<file path="config.mk">
export PLATFORM = ihp-sg13g2
export DESIGN_NAME = fetch_unit_flat
export DESIGN_NICKNAME = d
export VERILOG_FILES = /design/src/rtl/fetch_unit_if.sv /design/src/rtl/fetch_unit.sv /design/src/flat_wrapper.sv
export SDC_FILE = /design/constraint.sdc
export NUM_CORES = 1
export LEC_CHECK = 0
export ABC_AREA = 1
export BUFFER_PORTS_ARGS = -buffer_cell sg13g2_buf_2
export CAP_MARGIN = 20
export CORE_MARGIN = 20
export CORE_UTILIZATION = 45
export CTS_CLUSTER_DIAMETER = 60
export CTS_CLUSTER_SIZE = 4
export DETAILED_ROUTE_END_ITERATION = 8
export GPL_TIMING_DRIVEN = 1
export PLACE_DENSITY = 0.82
export SYNTH_ARGS = -nofsm -noshare
export SYNTH_HDL_FRONTEND = slang
export SYNTH_SLANG_ARGS = --single-unit
</file>
<file path="constraint.sdc">
create_clock -name clk -period 2.31 [get_ports clk]
set_input_delay 0 -clock clk [delete_from_list [all_inputs] [get_ports clk]]
set_output_delay 0 -clock clk [all_outputs]
set_load 0.005 [all_outputs]
</file>
<file path="src/rtl/fetch_unit_if.sv">
// Fetch unit signal bundle: control strobes, instruction-memory bus,
// decoded instruction fields and the performance counter.
// master = fetch_unit side, slave = control unit / memory / environment side.
interface fetch_unit_if;
    // control strobes and operands into the fetch unit
    logic        pc_inc;
    logic        pc_load;
    logic        pc_sel;
    logic        pc_rst_n;
    logic        ir_wr;
    logic        holt;
    logic [15:0] imem_rdata;
    logic [15:0] rs_val;

    // address, program counter and decoded fields out of the fetch unit
    logic [15:0] imem_addr;
    logic [15:0] pc_val;
    logic [3:0]  opcode;
    logic [3:0]  rd;
    logic [3:0]  rs;
    logic [3:0]  rt;
    logic [15:0] imm;
    logic [15:0] link_addr;
    logic [15:0] instr_count;

    modport master (
        input  pc_inc, pc_load, pc_sel, pc_rst_n, ir_wr, holt, imem_rdata, rs_val,
        output imem_addr, pc_val, opcode, rd, rs, rt, imm, link_addr, instr_count
    );

    modport slave (
        output pc_inc, pc_load, pc_sel, pc_rst_n, ir_wr, holt, imem_rdata, rs_val,
        input  imem_addr, pc_val, opcode, rd, rs, rt, imm, link_addr, instr_count
    );
endinterface

</file>
<file path="src/rtl/fetch_unit.sv">
// Instruction fetch unit: program counter, instruction register and
// combinational field decode. The PC follows the priority
// holt > pc_rst_n > pc_load > pc_inc > hold; holt freezes every register.
// Optional feature: define FETCH_PERF_CNT_EN to build a saturating count of
// fetched instructions on instr_count; otherwise instr_count reads zero and
// no counter register exists.
module fetch_unit #(
    parameter int imem_size = 32
) (
    input  logic          clk,
    input  logic          rst_n,
    fetch_unit_if.master  bus
);

    // The PC is 16 bits wide, so the memory depth must fit its address range.
    generate
        if (imem_size < 1 || imem_size > 65536) begin : g_size_check
            $error("fetch_unit: imem_size must be in 1..65536");
        end
    endgenerate

    logic [15:0] pc_reg;
    logic [15:0] pc_next;
    logic [15:0] ir_reg;
    logic [15:0] ir_next;

    // Next PC: halt freezes, synchronous clear beats load, load beats increment.
    always_comb begin
        pc_next = pc_reg;
        if (!bus.holt) begin
            if (!bus.pc_rst_n) begin
                pc_next = 16'h0000;
            end else if (bus.pc_load) begin
                pc_next = bus.pc_sel ? bus.rs_val : {4'h0, ir_reg[11:0]};
            end else if (bus.pc_inc) begin
                pc_next = pc_reg + 16'd1;
            end
        end
    end

    // Next IR: capture the word addressed by the current (pre-update) PC.
    always_comb begin
        ir_next = ir_reg;
        if (!bus.holt && bus.ir_wr) begin
            ir_next = bus.imem_rdata;
        end
    end

    // PC register, cleared asynchronously.
    always_ff @(posedge clk or negedge rst_n) begin
        if (!rst_n) begin
            pc_reg <= 16'h0000;
        end else begin
            pc_reg <= pc_next;
        end
    end

    // Instruction register; reset discards any in-flight instruction.
    always_ff @(posedge clk or negedge rst_n) begin
        if (!rst_n) begin
            ir_reg <= 16'h0000;
        end else begin
            ir_reg <= ir_next;
        end
    end

    // Register-specifier nibbles: index 0 = rt, 1 = rs, 2 = rd.
    logic [2:0][3:0] reg_field;
    genvar gi;
    generate
        for (gi = 0; gi < 3; gi++) begin : g_field
            assign reg_field[gi] = ir_reg[gi*4 +: 4];
        end
    endgenerate

    assign bus.opcode    = ir_reg[15:12];
    assign bus.rd        = reg_field[2];
    assign bus.rs        = reg_field[1];
    assign bus.rt        = reg_field[0];
    assign bus.imm       = {8'h00, ir_reg[7:0]};
    assign bus.pc_val    = pc_reg;
    assign bus.imem_addr = pc_reg;
    assign bus.link_addr = pc_reg;

`ifdef FETCH_PERF_CNT_EN
    logic [15:0] instr_count_reg;
    logic [15:0] instr_count_next;

    // Count every accepted fetch, sticking at the maximum instead of wrapping.
    always_comb begin
        instr_count_next = instr_count_reg;
        if (!bus.holt && bus.ir_wr && (instr_count_reg != 16'hFFFF)) begin
            instr_count_next = instr_count_reg + 16'd1;
        end
    end

    // Fetch counter register.
    always_ff @(posedge clk or negedge rst_n) begin
        if (!rst_n) begin
            instr_count_reg <= 16'h0000;
        end else begin
            instr_count_reg <= instr_count_next;
        end
    end

    assign bus.instr_count = instr_count_reg;
`else
    assign bus.instr_count = 16'h0000;
`endif

endmodule

</file>
<file path="src/flat_wrapper.sv">
// flat-port wrapper written by rule: the top's interface ports become plain ports
module fetch_unit_flat 
#(
    parameter int imem_size = 32
)
  (clk, rst_n, bus_pc_inc, bus_pc_load, bus_pc_sel, bus_pc_rst_n, bus_ir_wr, bus_holt, bus_imem_rdata, bus_rs_val, bus_imem_addr, bus_pc_val, bus_opcode, bus_rd, bus_rs, bus_rt, bus_imm, bus_link_addr, bus_instr_count);
  fetch_unit_if bus_i ();
  input  logic clk;
  input  logic rst_n;
  input wire logic [$bits(bus_i.pc_inc)-1:0] bus_pc_inc;
  input wire logic [$bits(bus_i.pc_load)-1:0] bus_pc_load;
  input wire logic [$bits(bus_i.pc_sel)-1:0] bus_pc_sel;
  input wire logic [$bits(bus_i.pc_rst_n)-1:0] bus_pc_rst_n;
  input wire logic [$bits(bus_i.ir_wr)-1:0] bus_ir_wr;
  input wire logic [$bits(bus_i.holt)-1:0] bus_holt;
  input wire logic [$bits(bus_i.imem_rdata)-1:0] bus_imem_rdata;
  input wire logic [$bits(bus_i.rs_val)-1:0] bus_rs_val;
  output wire logic [$bits(bus_i.imem_addr)-1:0] bus_imem_addr;
  output wire logic [$bits(bus_i.pc_val)-1:0] bus_pc_val;
  output wire logic [$bits(bus_i.opcode)-1:0] bus_opcode;
  output wire logic [$bits(bus_i.rd)-1:0] bus_rd;
  output wire logic [$bits(bus_i.rs)-1:0] bus_rs;
  output wire logic [$bits(bus_i.rt)-1:0] bus_rt;
  output wire logic [$bits(bus_i.imm)-1:0] bus_imm;
  output wire logic [$bits(bus_i.link_addr)-1:0] bus_link_addr;
  output wire logic [$bits(bus_i.instr_count)-1:0] bus_instr_count;
  assign bus_i.pc_inc = bus_pc_inc;
  assign bus_i.pc_load = bus_pc_load;
  assign bus_i.pc_sel = bus_pc_sel;
  assign bus_i.pc_rst_n = bus_pc_rst_n;
  assign bus_i.ir_wr = bus_ir_wr;
  assign bus_i.holt = bus_holt;
  assign bus_i.imem_rdata = bus_imem_rdata;
  assign bus_i.rs_val = bus_rs_val;
  assign bus_imem_addr = bus_i.imem_addr;
  assign bus_pc_val = bus_i.pc_val;
  assign bus_opcode = bus_i.opcode;
  assign bus_rd = bus_i.rd;
  assign bus_rs = bus_i.rs;
  assign bus_rt = bus_i.rt;
  assign bus_imm = bus_i.imm;
  assign bus_link_addr = bus_i.link_addr;
  assign bus_instr_count = bus_i.instr_count;
  fetch_unit #(.imem_size(imem_size)) u_core (.clk(clk), .rst_n(rst_n), .bus(bus_i));
endmodule
</file>
# Yosys cells after proc, flatten, opt, wreduce, memory -nomap -nowiden
# Cells that the tools add are included.
dict set report classes {
  n_reduce_logical 3
  add_sub_neg 1
  n_mux 4
  eq_ne 1
  bitwise_logic 1
}
# operator count
set op_table {}
lappend op_table {{two-way mux 16 bit} 4}
lappend op_table {{adder 16 x 1 -> 16 bit, second input constant} 1}
lappend op_table {{!= test 3 bit, second input constant} 1}
lappend op_table {{AND reduction 2 bit} 1}
lappend op_table {{logical AND 1 bit} 1}
lappend op_table {{zero test 1 bit} 1}
lappend op_table {{NOT 1 bit} 1}
dict set report word_totals {
  word_cells 12
  register_bits 32
  in_bits 40
}

# Logic depth before layout (Yosys ltp)
# Gate-level depths: netlist (run 1).
dict set report depth {
  word_depth 4
  mapped_depth 12
}

# Worst setup path after synthesis (run 1)
# No wires, ideal clock.
dict set report synth_timing {
  path_type {register -> register}
  from {reg u_core.pc_reg[1], in the netlist u_core.bus.imem_addr[1]}
  to {reg u_core.pc_reg[14], in the netlist u_core.bus.imem_addr[14]}
  slack_ns 0.896
  stages_incl_launch_ff 11
  t_arrival_ns 1.286
  path_cell_list {dfrbpq_1 -> nand2_2 -> nor3_2 -> nand4_1 -> nor3_2 -> nand4_1 -> nor3_2 -> inv_1 -> nand2_1 -> nand3_1 -> a22oi_1}
}
dict set report synth_between {
  elab_chain_len 4
}
# item line_no
set synth_rtl {}
lappend synth_rtl {{start: declaration} fetch_unit.sv:22} ;# logic [15:0] pc_reg;
lappend synth_rtl {{start signal: assignment} fetch_unit.sv:54} ;# pc_reg <= pc_next;
lappend synth_rtl {{adder 16 x 1 -> 16 bit} fetch_unit.sv:36} ;# pc_next = pc_reg + 16'd1;
lappend synth_rtl {{two-way mux 16 bit} fetch_unit.sv:35} ;# end else if (bus.pc_inc) begin
lappend synth_rtl {{two-way mux 16 bit} fetch_unit.sv:33} ;# end else if (bus.pc_load) begin
lappend synth_rtl {{two-way mux 16 bit} fetch_unit.sv:31} ;# if (!bus.pc_rst_n) begin
# No other way between the ends. The select of a mux whose other input is x is not followed.
# A chain may end at the register's enable or synchronous reset.

# Worst setup path in the final report (run 1)
dict set report layout_timing {
  from {reg u_core.pc_reg[0], in the netlist u_core.bus.imem_addr[0]}
  to {reg u_core.pc_reg[15], in the netlist u_core.bus.imem_addr[15]}
}
# The elaborated chain is that of the path after synthesis.

==> run summary, run 1 <==
Run status - complete, no violations
CTS clk-pin slew, worst paths - 40 ps
Most common cell after layout, fill and taps aside - sg13g2_buf_2
Cell Rows - 22
Peak clock frequency supported by timing - 0.584 GHz
Share of the yosys chip area belonging to registers - 0.449
Highest-count cells in the layout ignoring fill and taps - sg13g2_buf_2, sg13g2_dfrbpq_1, sg13g2_inv_1
Area of the core - 7300 sq um
Placer congestion estimate - 0.598
CTS Buf Count - 9
Warning count from the yosys run - 1
RSZ-0062 raised after global routing - false
Average routed wire per standard cell - 26.4 microns
Number of pins exceeding their max-slew limit in the final report - 0
Combined flip-flop and latch cell area - 1570 sq um
Total length of routed wires - 9.52 mm
Taps Inserted - 0
Multi-input logic area - 1260 sq um
Top delay family on crit path - simple AND/OR/NAND/NOR gates
Classification of the worst setup path - register to register
Worst-Skew Late Latency - 220 ps
Number of antenna repair diodes - 0
Critical path required time - 2410 ps
Number of instances in the synthesized netlist - 252
TritonCTS clock tree - done
Leakage power summed over all cells - 194 nW
Largest vdd supply drop - 0.00382 V
Element type at the critical path start - register
Number of ports placed on the die boundary - 136
Clock root cell - sg13g2_buf_4
Type of the most critical hold path - input pin to register
First-pass GRT wire length - 13.7 mm
Final critical delay including setup and external delays - 1710 ps
Number of distinct library cells after synthesis - 22
Total power per unit cell area - 302 nW/um^2
Fraction of layout instances using a drive strength above 1 - 0.353
Setup TNS - 0 ps
Initial core utilization - 0.478
Final HPWL from detailed placement - 7.61 mm
Chip Width - 128 microns
Number of setup violations in the final report - 0
Port Buffers - 111
Number of antenna violations at the first check in global routing - 0
Clock buffer depth - 2
Transition time at the pin with the least slew margin - 261 ps
Maximum fanout encountered on the critical timing path - 5
Period Utilization, post-route - 0.742
Number of nets with antenna violations after detailed routing - 0
CTS H-tree depth - 3
Residual overflow from global routing - 0
Clock Skews - 5.31 ps
Cell with the most instances on the worst path - sg13g2_nor3_2
Max-capacitance violation count - 0
Hold violation total from the final report - 0
Post-synth design cell area - 3490 sq um
Hold_ws - 33.3 ps
First-iteration detailed-routing DRC count - 117
Nets@finish - 402
Average cell area after synthesis - 13.9 sq um
Worst path buffer plus inverter count - 0
Vias per Instance - 5.07
Critical Path Max Stage Delay - 270 ps
Cells along the critical path - nand2_2 > nor3_2 > nand4_1 > nor3_2 > nand4_1 > nor3_2 > nand2_2 > nand2_1 > nand3_1 > a21oi_1
Router iterations before antenna repair - 4
#FFs+latches synth - 32
Rel. slew slack - 0.896
Area Growth Syn to Fin - 35.8%
Pins over their fanout limit - 0
Post-route DRC - 0
Die Height - 128 microns
Floorplan die area - 16400 sq um
Total routing usage reported by global routing - 0.0784
Number of vias after detailed routing - 1825
Arrival time reported for the critical path endpoint - 1810 ps
Critical-path cell with the highest stage delay - sg13g2_nand4_1
Setup crit end kind - register
Number of global-route vias before repair - 1914
Number of fillers in the final layout - 376
Pin count of the biggest net entering global routing - 9
TritonCTS Sinks - 32
==> cell families (layout without fill, tap and decap cells) <==
family | count (synthesis) | count (layout) | synth area share
and+or+nand+nor | 65 | 65 | 0.161
buffers and inverters | 97 | 182 | 0.187
muxes | 15 | 15 | 0.0780
DFF | 32 | 32 | 0.449
AOI/OAI and AO/OA | 42 | 42 | 0.123
other | 1 | 24 | 0.00208
==> worst min-delay path, stage by stage <==
cell and delay, ps:
sg13g2_buf_2 50, sg13g2_a221oi_1 70, sg13g2_a22oi_1 70
==> per-layer routing <==
layer / track usage / wire, microns / vias to the layer above / share of wire
Metal1: - / - / 986 / -
Metal2: 0.194 / 5070 / 799 / 0.53
Metal3: 0.127 / 4290 / 40 / 0.45
Metal4: 0 / 160 / 0 / 0.017
Metal5: 0 / 0 / - / 0
==> power by group <==
| part | switching, W | internal (W) | total [W] |
|---|---|---|---|
| Combinational | 0.000130 | 0.000164 | 0.000293 |
| Sequential | 0.0000450 | 0.000828 | 0.000873 |
| Clock | 0.000124 | 0.000142 | 0.000266 |
| Total | 0.000298 | 0.00113 | 0.00143 |
==> cell usage after synthesis <==
cell type        count  area, sq um
sg13g2_nand2b_1      2         18.1
sg13g2_a221oi_1      3         43.5
sg13g2_a21o_1        1         12.7
sg13g2_nand2_2       2         21.8
sg13g2_nand2_1      24          174
sg13g2_nor2b_1       6         54.4
sg13g2_nand3b_1      1         12.7
sg13g2_nor2_1       11         79.8
sg13g2_nand3_1      11         99.8
sg13g2_a22oi_1      15          163
sg13g2_dfrbpq_1     32         1570
sg13g2_tielo         1         7.26
sg13g2_nor3_2        3         49.0
sg13g2_mux2_1       15          272
sg13g2_o21ai_1      13          118
sg13g2_inv_2         1         7.26
sg13g2_a21oi_1      10         90.7
sg13g2_buf_1        68          494
sg13g2_nand4_1       3         32.7
sg13g2_inv_1        28          152
sg13g2_nor2_2        1         10.9
sg13g2_nor3_1        1         9.07
==> timing repair <==
action,in CTS,in global routing
hold buffers,22,0
gates resized for setup,0,0
hold endpoints to repair,24,0
setup endpoints to repair,0,0
setup buffers,0,0
==> through the flow <==
stage	cell area, sq um	setup slack (ps)	cells	power, W	utilization
2_1_floorplan	3660	896	275	0.00101	-
3_3_place_gp	4250	767	329	0.00114	0.582
3_5_place_dp	4250	644	329	0.00115	0.582
4_1_cts	4740	630	360	0.00144	0.649
5_1_grt	4740	414	360	0.00150	0.649
6_report	4740	597	360	0.00143	0.649
==> final timing paths <==
check,startpoint,cells past startpoint,slack [ps],endpoint
min,bus_rs_val[7],3,30,u_core.bus.imem_addr[7]$_DFFE_PN0P_
min reg2reg,u_core.ir_reg[9]$_DFFE_PN0P_,2,310,u_core.ir_reg[9]$_DFFE_PN0P_
max,u_core.bus.imem_addr[0]$_DFFE_PN0P_,10,600,u_core.bus.imem_addr[15]$_DFFE_PN0P_
min in group asynchronous,rst_n,2,360,u_core.ir_reg[5]$_DFFE_PN0P_
max reg2reg,u_core.bus.imem_addr[0]$_DFFE_PN0P_,10,600,u_core.bus.imem_addr[15]$_DFFE_PN0P_
max in group asynchronous,rst_n,4,1460,u_core.ir_reg[12]$_DFFE_PN0P_
==> area by class of cell <==
type,count,area share
clock buffers,9,0.0276
tie cells,24,0.0367
multi-input cells,122,0.266
flip-flops and latches,32,0.331
repair buffers,144,0.305
inverters,29,0.0337
(Power assumes the default switching activity.)
==> inputs of run 2 (changes only) <==
==> constraint.sdc (replaced) <==
create_clock -name clk -period 1.6 [get_ports clk]
set_input_delay 0 -clock clk [delete_from_list [all_inputs] [get_ports clk]]
set_output_delay 0 -clock clk [all_outputs]
set_load 0.005 [all_outputs]
==> run 2 against run 1 <==
Critical path depth up 1. Final area rose by 0.38%. Critical endpoint unchanged. Non-clock buffer count up 4. Cell count is 1.1% higher. Global-route usage fell by 0.076 points.
==> run summary, run 2 (synthesis gave the netlist of run 1 again) <==
Run status - complete, no violations
RSZ-0062 raised after global routing - true
Final critical delay including setup and external delays - 1490 ps (-227 ps)
Type of the most critical hold path - input pin to register
Worst slack, placed - 9.12 ps (-634 ps)
CTS clk-pin slew, worst paths - 40 ps (about the same)
TritonCTS Sinks - 32 (unchanged)
Top routing layer used - Metal4
Area of the core - 7300 sq um (unchanged)
Number of global-route vias before repair - 1895 (-0.99%)
Max-capacitance violation count - 0 (unchanged)
Transition time at the pin with the least slew margin - 387 ps (+126 ps)
Hold_ws - 5.67 ps (-27.6 ps)
Clock root cell - sg13g2_buf_4
Number of stages on the worst hold path - 3 (unchanged)
CTS Buf Count - 9 (unchanged)
Endpoint, Worst Hold - u_core.bus.imem_addr[15]$_DFFE_PN0P_
Residual overflow from global routing - 0 (unchanged)
Worst Hold Launch - bus_rs_val[15]
Clock buffer depth - 2 (unchanged)
Port Buffers - 111 (unchanged)
Routed wl Metal4 - 125 microns (-22%)
Placed cell count - 330 (+0.30%)
Number of antenna repair diodes - 0 (unchanged)
Hold violation total from the final report - 0 (unchanged)
Fin area - 4760 sq um (+0.38%)
Pins over their fanout limit - 0 (unchanged)
Worst reg2reg path depth - 11 (+1)
Average routed wire per standard cell - 26.4 microns (-0.15%)
Critical path required time - 1700 ps (-710 ps)
Placer congestion estimate - 0.592 (-0.89%)
Critical register-to-register path startpoint - u_core.bus.imem_addr[0]$_DFFE_PN0P_
Cell Rows - 22 (unchanged)
CTS H-tree depth - 3 (unchanged)
Peak clock frequency supported by timing - 0.673 GHz (+15%)
Vias per Instance - 4.99 (-1.5%)
Total length of routed wires - 9.61 mm (+0.96%)
Total power per unit cell area - 434 nW/um^2 (+44%)
Worst-Skew Late Latency - 220 ps (about the same)
Largest vdd supply drop - 0.00610 V (+60%)
Flop-to-flop setup slack - 110 ps (-480 ps)
Period Utilization, post-route - 0.929 (+0.187)
Number of nets with antenna violations after detailed routing - 0 (unchanged)
Floorplan die area - 16400 sq um (unchanged)
Reg2Reg Capture Point - u_core.bus.imem_addr[15]$_DFFE_PN0P_
Final HPWL from detailed placement - 7.62 mm (about the same)
Chip Width - 128 microns (unchanged)
Number of vias after detailed routing - 1818 (-0.38%)
Number of setup violations in the final report - 0 (unchanged)
Arrival time reported for the critical path endpoint - 1580 ps (-230 ps)
Classification of the worst setup path - register to register
Element type at the critical path start - register
Initial core utilization - 0.478 (unchanged)
Router iterations before antenna repair - 4 (unchanged)
Overall power consumption - 0.00206 W (+44%)
Final Non-Filler Cells - 364 (+1.1%)
Number of ports placed on the die boundary - 136 (unchanged)
Number of pins exceeding their max-slew limit in the final report - 0 (unchanged)
TritonCTS clock tree - done
Wire length on Metal2 - 5.12 mm (+0.95%)
Area Growth Syn to Fin - 36.3%
Final worst-path setup slack - 114 ps (-483 ps)
Taps Inserted - 0 (unchanged)
Most common cell after layout, fill and taps aside - sg13g2_buf_2
Nets@finish - 406 (+1.0%)
Maximum fanout encountered on the critical timing path - 5 (unchanged)
First-pass GRT wire length - 13.6 mm (-0.95%)
Amount of wire on Metal3 after detailed routing - 4.37 mm (+1.8%)
Total routing usage reported by global routing - 0.0776 (-0.000757)
Die Height - 128 microns (unchanged)
Leakage power summed over all cells - 194 nW (-0.16%)
Setup crit end kind - register
Fraction of layout instances using a drive strength above 1 - 0.360 (+0.00711)
Post-DP Area - 4260 sq um (+0.17%)
First-iteration detailed-routing DRC count - 99 (-15%)
Clock Skews - 3.99 ps (-1.32 ps)
Pin count of the biggest net entering global routing - 9 (unchanged)
Rel. slew slack - 0.846 (-0.0504)
Post-route DRC - 0 (unchanged)
Highest-count cells in the layout ignoring fill and taps - sg13g2_buf_2, sg13g2_dfrbpq_1, sg13g2_inv_1
Number of antenna violations at the first check in global routing - 0 (unchanged)
run 2: cell count changes in the layout (fill, tap and decap cells not counted), sizes merged:
cell,previous run,this run
dlygate4sd3,22,20
buf,131,137
run 2: metal layers:
| metal | global-route usage | vias up |
|---|---|---|
| Metal1 | - | 998 |
| Metal2 | 0.193 | 795 |
| Metal3 | 0.125 | 25 |
| Metal4 | 0 | 0 |
| Metal5 | 0 | - |
run 2: worst max path at each step:
stage / cells after the start / slack (ps) / endpoint / start
finish: 11 / 110 / u_core.bus.imem_addr[15]$_DFFE_PN0P_ / u_core.bus.imem_addr[0]$_DFFE_PN0P_
global route: 11 / -7 / u_core.bus.imem_addr[14]$_DFFE_PN0P_ / u_core.bus.imem_addr[0]$_DFFE_PN0P_
CTS: 11 / 70 / u_core.bus.imem_addr[15]$_DFFE_PN0P_ / u_core.bus.imem_addr[1]$_DFFE_PN0P_
detailed placement: 10 / 9 / u_core.bus.imem_addr[15]$_DFFE_PN0P_ / u_core.bus.imem_addr[1]$_DFFE_PN0P_
global placement: 10 / 140 / u_core.bus.imem_addr[14]$_DFFE_PN0P_ / u_core.bus.imem_addr[1]$_DFFE_PN0P_
floorplan: 10 / 190 / u_core.bus.imem_addr[14]$_DFFE_PN0P_ / u_core.bus.imem_addr[1]$_DFFE_PN0P_
run 2: per-stage QoR:
| stage | TNS (ps) | utilization |
|---|---|---|
| 2_1_floorplan | 0 | - |
| 4_1_cts | 0 | 0.648 |
| 5_1_grt | -7.55 | 0.652 |
| 3_5_place_dp | 0 | 0.583 |
| 6_report | 0 | 0.652 |
| 3_3_place_gp | 0 | 0.583 |
run 2: repair_timing:
action | 4_1_cts | 5_1_grt
gates resized for setup | 0 | 3
hold endpoints to repair | 20 | 0
hold buffers | 20 | 0
setup buffers | 2 | 3
pin swaps | 1 | 5
endpoints found under the setup margin | 1 | 5
run 2: power breakdown:
group	switching [W]	internal, W	total (W)
Clock	0.000174	0.000205	0.000379
Combinational	0.000188	0.000235	0.000423
Sequential	0.0000648	0.00120	0.00126
run 2: area by class of cell:
cell class / instances / area [sq um]
multi-input combinational: 122 / 1260
fill: 375 / 2550
clock buffer: 9 / 131
timing repair buffer: 148 / 1460
inverter: 29 / 161
sequential: 32 / 1570
tie: 24 / 174
run 2: critical path, cell delays in order, from the launching register on:
cell	delay, ps
sg13g2_dfrbpq_2	210
sg13g2_nand2_2	70
sg13g2_nor3_2	140
sg13g2_nand4_1	160
sg13g2_nor3_2	150
sg13g2_nand4_1	110
sg13g2_buf_2	120
sg13g2_nor3_2	130
sg13g2_nand2_2	80
sg13g2_nand2_1	50
sg13g2_nand3_1	70
sg13g2_a21oi_1	80
==> inputs of run 3 (changes only) <==
--- a/config.mk
+++ b/config.mk
@@ -8,13 +8,12 @@
 export ABC_AREA = 1
 export BUFFER_PORTS_ARGS = -buffer_cell sg13g2_buf_2
 export CAP_MARGIN = 20
-export CORE_MARGIN = 20
 export CORE_UTILIZATION = 45
 export CTS_CLUSTER_DIAMETER = 60
 export CTS_CLUSTER_SIZE = 4
 export DETAILED_ROUTE_END_ITERATION = 8
 export GPL_TIMING_DRIVEN = 1
-export PLACE_DENSITY = 0.82
+export PLACE_DENSITY = 0.93
 export SYNTH_ARGS = -nofsm -noshare
 export SYNTH_HDL_FRONTEND = slang
 export SYNTH_SLANG_ARGS = --single-unit
==> run 3 against run 2 <==
Worst hold slack gained 8.9 ps. Total power grew 0.72%. Critical endpoint is now u_core.bus.imem_addr[13]$_DFFE_PN0P_. Flip-flop and latch count is the same. Critical path type unchanged.
==> run summary, run 3 (synthesis gave the netlist of run 1 again) <==
Number of setup violations in the final report - 0 (unchanged)
Number of fillers in the final layout - 386 (+2.9%)
Metal4 demand-to-capacity share in global routing - 0.000611 (+0.000611)
Final HPWL from detailed placement - 7.58 mm (-0.44%)
Largest vdd supply drop - 0.00425 V (-30%)
Nets@finish - 415 (+2.2%)
Highest-count cells in the layout ignoring fill and taps - sg13g2_buf_2, sg13g2_dfrbpq_1, sg13g2_inv_1
Area Growth Syn to Fin - 38.5%
Post-DP Area - 4270 sq um (+0.34%)
Post-route DRC - 0 (unchanged)
Port Buffers - 111 (unchanged)
Clock root cell - sg13g2_buf_4
Floorplan die area - 15100 sq um (-7.7%)
Flop-to-flop setup slack - 60 ps (-50 ps)
CTS Buf Count - 9 (unchanged)
First-iteration detailed-routing DRC count - 97 (-2.0%)
Number of vias after detailed routing - 1888 (+3.9%)
Transition time at the pin with the least slew margin - 363 ps (-24.3 ps)
CTS clk-pin slew, worst paths - 40 ps (about the same)
Number of global-route vias before repair - 1909 (+0.74%)
Vias per Instance - 5.06 (+1.3%)
Element type at the critical path start - register
Setup crit end kind - register
TritonCTS Sinks - 32 (unchanged)
Clock buffer depth - 2 (unchanged)
Final worst-path setup slack - 60.1 ps (-53.9 ps)
Max-capacitance violation count - 0 (unchanged)
Internal power - 0.00164 W (+0.34%)
Pins over their fanout limit - 0 (unchanged)
Run status - complete, no violations
Classification of the worst setup path - register to register
Placer congestion estimate - 0.599 (+1.1%)
Arrival time reported for the critical path endpoint - 1630 ps (+50 ps)
Final critical delay including setup and external delays - 1540 ps (+53.9 ps)
TritonCTS clock tree - done
Total length of routed wires - 9.65 mm (+0.46%)
Hold violation total from the final report - 0 (unchanged)
Clock Skews - 6.05 ps (+2.06 ps)
Initial core utilization - 0.481 (+0.00263)
Total power per unit cell area - 430 nW/um^2 (-0.83%)
Number of antenna repair diodes - 0 (unchanged)
Clk network pwr share - 0.184 (about the same)
Maximum fanout encountered on the critical timing path - 4 (-1)
Fraction of layout instances using a drive strength above 1 - 0.359 (-0.000641)
CTS H-tree depth - 3 (unchanged)
Most congested layer reported by global routing - Metal2
Pin count of the biggest net entering global routing - 9 (unchanged)
Average routed wire per standard cell - 25.9 microns (-2.0%)
Peak clock frequency supported by timing - 0.649 GHz (-3.5%)
First-pass GRT wire length - 14.0 mm (+3.4%)
Number of nets with antenna violations after detailed routing - 0 (unchanged)
Power spent charging and discharging nets - 0.000435 W (+2.2%)
Worst-Skew Late Latency - 230 ps (about the same)
Fin area - 4830 sq um (+1.6%)
Type of the most critical hold path - input pin to register
Metal2 track demand over resource - 0.221 (+0.0280)
Rel. slew slack - 0.855 (+0.00971)
GR Metal3 Demand/Resource - 0.127 (+0.00185)
Combinational fraction of design power - 0.208 (+0.003)
Setup TNS - 0 ps (unchanged)
Number of antenna violations at the first check in global routing - 0 (unchanged)
Chip Width - 123 microns (-3.9%)
Number of ports placed on the die boundary - 136 (unchanged)
Hold_ws - 14.6 ps (+8.95 ps)
Residual overflow from global routing - 0 (unchanged)
Critical path required time - 1690 ps (about the same)
Period Utilization, post-route - 0.962 (+0.0337)
Worst slack, placed - 18.3 ps (+9.18 ps)
Cell Rows - 22 (unchanged)
Switching share of power - 0.209 (+0.00301)
Sequential group share of total power - 0.608 (-0.004)
Area of the core - 7260 sq um (-0.55%)
Die Height - 123 microns (-3.9%)
Overall power consumption - 0.00208 W (+0.72%)
Taps Inserted - 0 (unchanged)
RSZ-0062 raised after global routing - true
Router iterations before antenna repair - 4 (unchanged)
Total routing usage reported by global routing - 0.0843 (+0.00665)
Number of pins exceeding their max-slew limit in the final report - 0 (unchanged)
Most common cell after layout, fill and taps aside - sg13g2_buf_2
Leakage power summed over all cells - 184 nW (-4.9%)
## run 3: power groups by stage
stage / sequential [W] / clock (W) / combinational [W]
CTS: 0.00126 / 0.000389 / 0.000419
global placement: 0.00127 / 0 / 0.000380
detailed placement: 0.00127 / 0 / 0.000388
finish: 0.00126 / 0.000383 / 0.000432
floorplan: 0.00126 / 0 / 0.000201
global route: 0.00128 / 0.000426 / 0.000473
## run 3: path summary, 6_finish.rpt
kind,endpoint,start,depth (start not counted)
max reg2reg,u_core.bus.imem_addr[13]$_DFFE_PN0P_,u_core.bus.imem_addr[0]$_DFFE_PN0P_,12
min,u_core.bus.imem_addr[4]$_DFFE_PN0P_,bus_rs_val[4],3
min reg2reg,u_core.ir_reg[9]$_DFFE_PN0P_,u_core.ir_reg[9]$_DFFE_PN0P_,2
max,u_core.bus.imem_addr[13]$_DFFE_PN0P_,u_core.bus.imem_addr[0]$_DFFE_PN0P_,12
max in group asynchronous,u_core.bus.imem_addr[3]$_DFFE_PN0P_,rst_n,3
min in group asynchronous,u_core.ir_reg[14]$_DFFE_PN0P_,rst_n,1
## run 3: timing repair
item / CTS / global route
endpoints found under the hold margin: 20 / 0
pin swaps: 1 / 7
setup endpoints to repair: 2 / 4
hold buffers: 20 / 0
gates resized for setup: 0 / 6
setup buffers: 2 / 10
## run 3: area by class of cell
type                    instances  area, sq um  share of cell area
flip-flops and latches         32         1570               0.325
tie cells                      24          174              0.0360
repair buffers                157         1520               0.315
clock buffers                   9          131              0.0270
inverters                      29          161              0.0334
multi-input cells             122         1270               0.263
## run 3: layer usage
metal	share of wire	wire length, microns	up-vias
Metal2	0.56	5420	816
Metal3	0.41	3990	56
Metal5	0	0	-
Metal4	0.026	252	0
Metal1	-	-	1016
## run 3: worst max-delay path: stages, from the launching register on
cell and delay [ps]:
sg13g2_dfrbpq_2 200, sg13g2_nand2_2 90, sg13g2_nor3_2 140, sg13g2_nand4_1 170, sg13g2_nor3_2 160, sg13g2_nand4_1 120
sg13g2_buf_2 130, sg13g2_buf_1 80, sg13g2_nor2_2 50, sg13g2_inv_1 40, sg13g2_nand2_1 30, sg13g2_nand3_1 80
sg13g2_a22oi_1 110
## run 3: stage by stage
stage                     cells  utilization
after floorplan             275            -
after global placement      332        0.588
after detailed placement    332        0.588
after CTS                   363        0.653
after global routing        373        0.665
final                       373        0.665
